<file path="src/rtl/result_normalizer.sv">
`default_nettype none
// ============================================================================
// Module      : result_normalizer
// Description : Iterative floating-point result normalizer. Accepts an
//               unnormalized magnitude with sign and biased exponent, shifts
//               one bit per cycle until the hidden bit is in place (or the
//               value becomes subnormal, zero or overflows), and presents the
//               unrounded mantissa plus guard/sticky bits to a rounder.
// Revision    : 1.0 - initial release
// ============================================================================
module result_normalizer #(
    parameter int EXPONENT_WIDTH = 8,
    parameter int MANTISSA_WIDTH = 23,
    parameter int ROUNDING_BITS  = 3,
    parameter int ACC_WIDTH      = 48
) (
    input  logic                      clk,
    input  logic                      rst_n,
    input  logic                      in_valid,
    output logic                      in_ready,
    input  logic                      in_sign,
    input  logic [EXPONENT_WIDTH-1:0] in_exponent,
    input  logic [ACC_WIDTH-1:0]      in_magnitude,
    output logic                      out_valid,
    input  logic                      out_ready,
    output logic                      out_sign,
    output logic [EXPONENT_WIDTH-1:0] out_exponent,
    output logic [MANTISSA_WIDTH-1:0] out_mantissa,
    output logic [ROUNDING_BITS-1:0]  out_rounding_bits,
    output logic                      out_overflow,
    output logic                      out_zero
);

    // Bit positions inside the magnitude: mantissa lowest bit, lowest guard bit
    localparam int MANT_LO = ACC_WIDTH - 2 - MANTISSA_WIDTH;
    localparam int GRD_LO  = MANT_LO - (ROUNDING_BITS - 1);

    localparam logic [EXPONENT_WIDTH-1:0] EXP_MAX   = {EXPONENT_WIDTH{1'b1}};
    localparam logic [EXPONENT_WIDTH-1:0] EXP_MAXM1 = {{(EXPONENT_WIDTH-1){1'b1}}, 1'b0};
    localparam logic [EXPONENT_WIDTH-1:0] EXP_ONE   = {{(EXPONENT_WIDTH-1){1'b0}}, 1'b1};
    localparam logic [EXPONENT_WIDTH-1:0] EXP_ZERO  = '0;

    typedef enum logic [1:0] {
        IDLE = 2'd0,
        NORM = 2'd1,
        DONE = 2'd2
    } state_t;

    state_t                      state_q, state_d;
    logic                        sign_q, sign_d;
    logic [EXPONENT_WIDTH-1:0]   exp_q, exp_d;
    logic [ACC_WIDTH-1:0]        mag_q, mag_d;
    logic                        sticky_q, sticky_d;

    logic                        out_sign_q, out_sign_d;
    logic [EXPONENT_WIDTH-1:0]   out_exp_q, out_exp_d;
    logic [MANTISSA_WIDTH-1:0]   out_mant_q, out_mant_d;
    logic [ROUNDING_BITS-1:0]    out_rnd_q, out_rnd_d;
    logic                        out_ovf_q, out_ovf_d;
    logic                        out_zero_q, out_zero_d;

    logic                        sticky_bit;
    logic [ROUNDING_BITS-1:0]    round_bits;

    // Sticky collects every magnitude bit below the guard bits plus bits lost to right shifts
    assign sticky_bit = (|mag_q[GRD_LO-1:0]) | sticky_q;

    generate
        if (ROUNDING_BITS > 1) begin : g_guard
            assign round_bits = {mag_q[MANT_LO-1:GRD_LO], sticky_bit};
        end else begin : g_sticky_only
            assign round_bits = sticky_bit;
        end
    endgenerate

    // State and datapath registers; reset abandons any operand in flight
    always_ff @(posedge clk or negedge rst_n) begin
        if (!rst_n) begin
            state_q    <= IDLE;
            sign_q     <= 1'b0;
            exp_q      <= '0;
            mag_q      <= '0;
            sticky_q   <= 1'b0;
            out_sign_q <= 1'b0;
            out_exp_q  <= '0;
            out_mant_q <= '0;
            out_rnd_q  <= '0;
            out_ovf_q  <= 1'b0;
            out_zero_q <= 1'b0;
        end else begin
            state_q    <= state_d;
            sign_q     <= sign_d;
            exp_q      <= exp_d;
            mag_q      <= mag_d;
            sticky_q   <= sticky_d;
            out_sign_q <= out_sign_d;
            out_exp_q  <= out_exp_d;
            out_mant_q <= out_mant_d;
            out_rnd_q  <= out_rnd_d;
            out_ovf_q  <= out_ovf_d;
            out_zero_q <= out_zero_d;
        end
    end

    // Next-state logic: one normalization step per NORM cycle, outputs captured only when entering DONE
    always_comb begin
        state_d    = state_q;
        sign_d     = sign_q;
        exp_d      = exp_q;
        mag_d      = mag_q;
        sticky_d   = sticky_q;
        out_sign_d = out_sign_q;
        out_exp_d  = out_exp_q;
        out_mant_d = out_mant_q;
        out_rnd_d  = out_rnd_q;
        out_ovf_d  = out_ovf_q;
        out_zero_d = out_zero_q;

        case (state_q)
            IDLE: begin
                if (in_valid) begin
                    sign_d   = in_sign;
                    // A zero biased exponent denotes the subnormal scale, the same as exponent 1
                    exp_d    = (in_exponent == EXP_ZERO) ? EXP_ONE : in_exponent;
                    mag_d    = in_magnitude;
                    sticky_d = 1'b0;
                    state_d  = NORM;
                end
            end

            NORM: begin
                if (mag_q == '0) begin
                    state_d    = DONE;
                    out_sign_d = sign_q;
                    out_exp_d  = '0;
                    out_mant_d = '0;
                    out_rnd_d  = '0;
                    out_ovf_d  = 1'b0;
                    out_zero_d = 1'b1;
                end else if ((exp_q == EXP_MAX) ||
                             (mag_q[ACC_WIDTH-1] && (exp_q == EXP_MAXM1))) begin
                    state_d    = DONE;
                    out_sign_d = sign_q;
                    out_exp_d  = EXP_MAX;
                    out_mant_d = '0;
                    out_rnd_d  = '0;
                    out_ovf_d  = 1'b1;
                    out_zero_d = 1'b0;
                end else if (mag_q[ACC_WIDTH-1]) begin
                    mag_d    = {1'b0, mag_q[ACC_WIDTH-1:1]};
                    exp_d    = exp_q + EXP_ONE;
                    sticky_d = sticky_q | mag_q[0];
                end else if (mag_q[ACC_WIDTH-2] || (exp_q == EXP_ONE)) begin
                    // Normal when the hidden bit is set, otherwise subnormal at the minimum exponent
                    state_d    = DONE;
                    out_sign_d = sign_q;
                    out_exp_d  = mag_q[ACC_WIDTH-2] ? exp_q : EXP_ZERO;
                    out_mant_d = mag_q[ACC_WIDTH-3:MANT_LO];
                    out_rnd_d  = round_bits;
                    out_ovf_d  = 1'b0;
                    out_zero_d = 1'b0;
                end else begin
                    mag_d = {mag_q[ACC_WIDTH-2:0], 1'b0};
                    exp_d = exp_q - EXP_ONE;
                end
            end

            DONE: begin
                if (out_ready) begin
                    state_d = IDLE;
                end
            end

            default: begin
                state_d = IDLE;
            end
        endcase
    end

    assign in_ready          = (state_q == IDLE);
    assign out_valid         = (state_q == DONE);
    assign out_sign          = out_sign_q;
    assign out_exponent      = out_exp_q;
    assign out_mantissa      = out_mant_q;
    assign out_rounding_bits = out_rnd_q;
    assign out_overflow      = out_ovf_q;
    assign out_zero          = out_zero_q;

endmodule
`default_nettype wire

</file>
<file path="config.mk">
export PLATFORM = asap7
export DESIGN_NAME = result_normalizer
export DESIGN_NICKNAME = d
export VERILOG_FILES = /design/src/rtl/result_normalizer.sv
export SDC_FILE = /design/constraint.sdc
export NUM_CORES = 1
export LEC_CHECK = 0
export CAP_MARGIN = 20
export CORE_UTILIZATION = 50
export CORNER = TC
export DETAILED_ROUTE_END_ITERATION = 10
export DONT_BUFFER_PORTS = 1
export PLACE_DENSITY = 0.68
export SETUP_SLACK_MARGIN = 15.0
export SYNTH_ARGS = -nofsm -noshare
export SYNTH_HDL_FRONTEND = slang
export SYNTH_SLANG_ARGS = --single-unit
</file>
<file path="constraint.sdc">
# times in ps, capacitances in fF
create_clock -name clk -period 430 [get_ports clk]
set_clock_uncertainty 5 [all_clocks]
set_input_delay 43 -clock clk [delete_from_list [all_inputs] [get_ports clk]]
set_output_delay 43 -clock clk [all_outputs]
set_load 2 [all_outputs]
</file>
==> results of run 1 <==
==> layout make-up <==
class | instances | area, um^2 | area share (%)
Sequential cell | 97 | 36.77 | 35.22
Clock buffer | 15 | 2.056 | 1.969
Multi-Input combinational cell | 397 | 48.03 | 46.00
Tap cell | 100 | 2.916 | 2.793
Timing Repair Buffer | 100 | 8.092 | 7.750
Inverter | 52 | 2.304 | 2.206
Tie cell | 97 | 4.243 | 4.064
==> worst max path at each step <==
| stage | slack (ps) | to | startpoint |
|---|---|---|---|
| after floorplan | 72 | mag_q[24] | mag_q[24] |
| after global placement | 44 | mag_q[8] | mag_q[40] |
| after detailed placement | 42 | mag_q[15] | mag_q[40] |
| after CTS | 38 | state_q[1] | exp_q[3] |
| after global routing | 24 | state_q[1] | exp_q[3] |
| final | 35 | state_q[1] | exp_q[3] |
==> what timing repair did <==
item,4_1_cts,5_1_grt
setup buffers,0,0
hold buffers,60,0
endpoints found under the hold margin,151,0
==> stage by stage <==
step	worst slack [ps]	std cells
5_1_grt	23.91	858
3_3_place_gp	44.46	783
3_5_place_dp	41.71	783
2_1_floorplan	71.51	704
6_report	35.32	858
4_1_cts	37.79	858
==> flip-flops by register name, summed over array words and instances (netlist names) <==
name,flops
sticky_q,1
out_overflow,1
mag_q,48
out_rounding_bits,3
out_zero,1
out_exponent,8
out_mantissa,23
exp_q,8
out_sign,1
sign_q,1
state_q,2
==> cells in the mapped netlist, drive strengths merged, types with 2 or more instances <==
master	number	share of area, %
DFFASRHQN	97	40
BUF	61	5.8
AOI21	58	7.3
OA211	53	6.7
OR3	53	5.0
INV	52	2.5
NOR2	50	4.7
OA221	45	11
OAI22	25	3.9
AND4	20	2.2
AO21	14	1.3
NAND2	11	1.0
AND3	10	0.95
OA21	10	1.1
AOI22	9	1.4
OR2	9	0.85
OAI21	7	0.88
AND5	6	0.76
AND2	4	0.38
AO32	2	0.25
OA22	2	0.32
OR4	2	0.22
==> worst max-delay path: stages, from the launching register on <==
cell,delay [ps]
DFFASRHQNx1,66
BUFx3,29
AND4x1,36
AND5x1,47
OAI21x1,40
BUFx3,48
OAI21x1,17
BUFx3,53
AO21x1,29
==> report_power, final <==
group          internal (W)  leakage [nW]  switching, W
Sequential         0.000480          17.6      0.000142
Clock             0.0000901          2.71     0.0000869
Combinational      0.000509          46.6      0.000644
==> routing by layer <==
layer / GRT usage [%] / vias to the layer above
M7: 0 / -
M6: 0 / 0
M5: 3.432 / 0
M4: 1.900 / 76
M3: 20.44 / 502
M2: 24.77 / 3906
M1: - / 2449
==> cell families after synthesis <==
logic type	Yosys count	synth area share (%)
compound gates	227	34.97
buf+inv	113	8.247
flops	97	39.77
simple gates	168	16.62
other cells	1	0.04730
xor+xnor	2	0.3469
==> metrics.txt, run 1 <==
total CTS buffers 9; initial core utilization 50.53%; Die Area approximately 240 um^2; clock-pin slew on the worst setup and hold paths 28 ps; CTS tree done; commonest non-fill, non-tap cells in the layout 97 x DFFASRHQNx1, 97 x TIEHIx1, 59 x BUFx2, 58 x AOI21x1; Clock Tree Buf Depth 2; Fill cells 927; yosys warns 1; final setup vio count 0; Reg2Reg Setup Slack 35 ps; Worst-Margin Slew 183.7 ps; root buf cell BUFx4; 1st-iter DRT viols 190; Startpoint Class flop; Reg2Reg Depth 8; TritonRoute pass-1 iters 4; IO Count 100; P&R area growth vs syn 12.91%; final antenna-violating net count 0; # DRC 0; Max Slew Vio Count 0; highest clock rate 2534 MHz; crit end category flop; final setup TNS 0 ps; # diodes 0; Period minus WS final approximately 400 ps; WS Path Type flop to flop; Vias/cell 8.080; crit-path max FO 18; die span in y 15.60 um; Critical Path RT between 400 and 500 ps; Total GRT Usage between 10% and 20%; routed length on M3 between 1000 and 1500 um; Post-Route Utilization between 50% and 60%; largest net degree at the start of global routing 98; crit path DAT around 440 ps; hold_ws -3.165 ps; Avg Cell Area, Syn 0.1521 um^2; share of cells above drive strength 1 31.93%; Pwr Density about 19000 nW/um^2; Synth Flop Type DFFASRHQNx1; post-route cell area 104.4 um^2; H-tree levels 3; WL M4 190 um; DIE WIDTH 15.60 um; WL/cell 2.392 um; failing checks hold timing; Port Buffers 0; R2R Path End state_q[1]; vias in the first global route 6324; dpl cell area a little under 100 um^2; Hold Crit Class primary input to asynchronous set/reset pin; drt total wl 2052 um; M2 WL 766 um; asr flop ratio synth 100.0%; Overall Power 0.001953 W; hpwl dp between 1000 and 1500 um; Yosys reg bits 97; total grt overflow 0; IR drop worst, VDD 6.856 mV; fin nets approximately 820; global-route wire length before repair roughly 3300 um; unrepaired setup endpoints after global routing false; Pleak between 60 and 70 nW; MaxCap Viol Count 0; vias between 6k and 7k; Num Clock Sinks between 90 and 100; core region area 183.0 um^2; RR Startpoint exp_q[3]; synthesized area 92.47 um^2; worst skew pair latency 67 ps; crit share post-route 91.79%; sequential area share after synthesis 39.77%; Synth Instances 608; outcome complete, but fails checks; Netlist cell types 34; placer congestion estimate 0.5474; Cell Rows 50; Slew Limit Headroom approximately 43%; endpoints failing hold 4; Top Metal Used M5
Note: power is estimated with default switching activity, not from simulation.
==> inputs of run 2 (changes only) <==
- PLACE_DENSITY: 0.68 -> 0.7
- clock period: 430 -> 330 ps (I/O delays scaled with it)
==> run 2 against run 1 <==
  * The flow finishes with violations (setup timing)
  * Wire length grew 16%
  * Register-to-register slack lost 43 ps
  * Critical endpoint is now exp_q[4]
  * Flip-flop and latch count is the same
  * Critical path depth is the same
  * Power grew 51%
==> metrics.txt, run 2 (synthesis results as in run 1) <==
outcome complete, but fails checks (unchanged); failing checks setup timing (was hold timing); Period minus WS final 337.2 ps (was 394.7 ps); commonest non-fill, non-tap cells in the layout 119 x BUFx2, 97 x DFFASRHQNx1, 97 x TIEHIx1, 73 x BUFx3, 58 x AOI21x1 (was 97 x DFFASRHQNx1, 97 x TIEHIx1, 59 x BUFx2, 58 x AOI21x1); Post-Route Utilization 65.50% (was 57.06%); unrepaired setup endpoints after global routing true (was false); final antenna-violating net count 0 (unchanged); # DRC 0 (unchanged); Startpoint Class flop (unchanged); P&R area growth vs syn 29.61% (was 12.91%); WS Path Type flop to flop (unchanged); hpwl dp 1486 um (was 1397 um); Top reg by flops mag_q (unchanged); crit path from mag_q[28] (was exp_q[3]); Hold Crit Class primary input to flop (was primary input to asynchronous set/reset pin); drt total wl 2371 um (was 2052 um); clock-pin slew on the worst setup and hold paths 30 ps (was 28 ps); Slew Limit Headroom 28.44% (was 42.59%); H-tree levels 3 (unchanged); Clock Tree Buf Depth 2 (unchanged); TritonRoute pass-1 iters 4 (unchanged); hold path start in_exponent[3]; crit-path max FO 6 (was 18); final setup TNS -155.2 ps (was 0 ps); MaxCap Viol Count 0 (unchanged); worst skew pair latency 68 ps (was 67 ps); Cell Rows 50 (unchanged); number of flip-flops in the largest register 48 (unchanged); initial core utilization 50.53% (unchanged); endpoints failing hold 0 (was 4); Pwr Density 24610 nW/um^2 (was 18700 nW/um^2); largest net degree at the start of global routing 50 (was 98); Max Slew Vio Count 0 (unchanged); crit end category flop (unchanged); final worst slack -7.232 ps (was 35.32 ps); share of cells above drive strength 1 42.68% (was 31.93%); grt peak-use layer M2 (unchanged); Total GRT Usage 11.84% (was 10.30%); total CTS buffers 9 (unchanged); highest clock rate 2965 MHz (was 2534 MHz); leading cell type in the layout, fill and taps excluded BUFx2; # diodes 0 (unchanged); CTS tree done (unchanged); global-route wire length before repair 3721 um (was 3267 um); Overall Power 0.002949 W (was 0.001953 W); Die Area 243.3 um^2 (unchanged); DIE WIDTH 15.60 um (unchanged); Critical Path RT 375 ps (was 474 ps); vias in the first global route 7061 (was 6324); Port Buffers 0 (unchanged); IO Count 100 (unchanged); Vias/cell 7.839 (was 8.080); die span in y 15.60 um (unchanged); final setup vio count 51 (was 0); WL/cell 2.383 um (was 2.392 um); root buf cell BUFx4 (unchanged); crit path DAT 382 ps (was 438 ps); total grt overflow 0 (unchanged); Pleak 91.03 nW (was 66.86 nW); grt M4 use 2.174% (was 1.900%); 1st-iter DRT viols 117 (was 190); Worst-Margin Slew 229.0 ps (was 183.7 ps); M2 global-route usage 28.04% (was 24.77%); placer congestion estimate 0.5660 (was 0.5474); grt M3 use 24.36% (was 20.44%); RR Startpoint mag_q[28] (was exp_q[3]); hold_ws 2.923 ps (was -3.165 ps); vias 7800 (was 6933); IR drop worst, VDD 9.917 mV (was 6.856 mV); crit share post-route 102.2% (was 91.79%); fin nets 951 (was 815); core region area 183.0 um^2 (unchanged); Num Clock Sinks 97 (unchanged)
==> run 2: cell types whose count changed in the layout (fill, tap and decap cells not counted), sizes merged <==
cell | before | now
BUF | 115 | 248
INV | 52 | 55
OA21 | 10 | 11
==> run 2: final timing paths <==
kind                                    to  slack (ps)  cells after the start
max in group asynchronous         mag_q[8]         169                      5
min reg2reg                out_mantissa[7]          49                      1
max                               exp_q[4]          -7                      8
max reg2reg                       exp_q[4]          -7                      8
min                               exp_q[0]           3                      4
min in group asynchronous        mag_q[35]          12                      4
==> run 2: final cells by class <==
cell class / instances / area (um^2)
inverters: 52 / 2.304
clock inverters: 3 / 0.2479
well taps: 100 / 2.916
repair buffers: 235 / 23.30
flip-flops and latches: 97 / 36.77
clock buffers: 13 / 1.575
tie cells: 97 / 4.243
multi-input cells: 398 / 48.49
fillers: 898 / 63.13
==> run 2: what timing repair did <==
action,in CTS,in global routing
endpoints found under the setup margin,93,94
hold endpoints to repair,154,1
pin swaps,71,33
hold buffers,118,1
setup buffers,20,0
gates cloned,14,0
==> run 2: routing by layer <==
| layer | wire [um] | part of all wire [%] |
|---|---|---|
| M5 | 75 | 3.2 |
| M2 | 813 | 34 |
| M6 | 0 | 0 |
| M3 | 1198 | 51 |
| M7 | 0 | 0 |
| M4 | 284 | 12 |
==> run 2: per-stage QoR <==
step,area [um^2],instances,setup WS (ps)
4_1_cts,119.6,994,-5.516
5_1_grt,119.8,995,-12.48
2_1_floorplan,97.72,704,-24.52
3_5_place_dp,103.0,826,-15.67
6_report,119.8,995,-7.232
3_3_place_gp,103.0,826,-10.72
==> run 2: power breakdown <==
group          switching [W]  total, W  leakage [nW]  internal (W)
clock network       0.000120  0.000212          2.28     0.0000918
registers           0.000131  0.000755          17.6      0.000625
logic                0.00101   0.00198          71.2      0.000975
==> run 2: worst max-delay path, cell delays in order, from the launching register on <==
cell,delay (ps)
DFFASRHQNx1,68
AND4x1,33
AND5x1,39
AND5x2,45
AOI21x1,19
BUFx6f,25
OAI21x1,28
BUFx6f,31
OA22x2,23
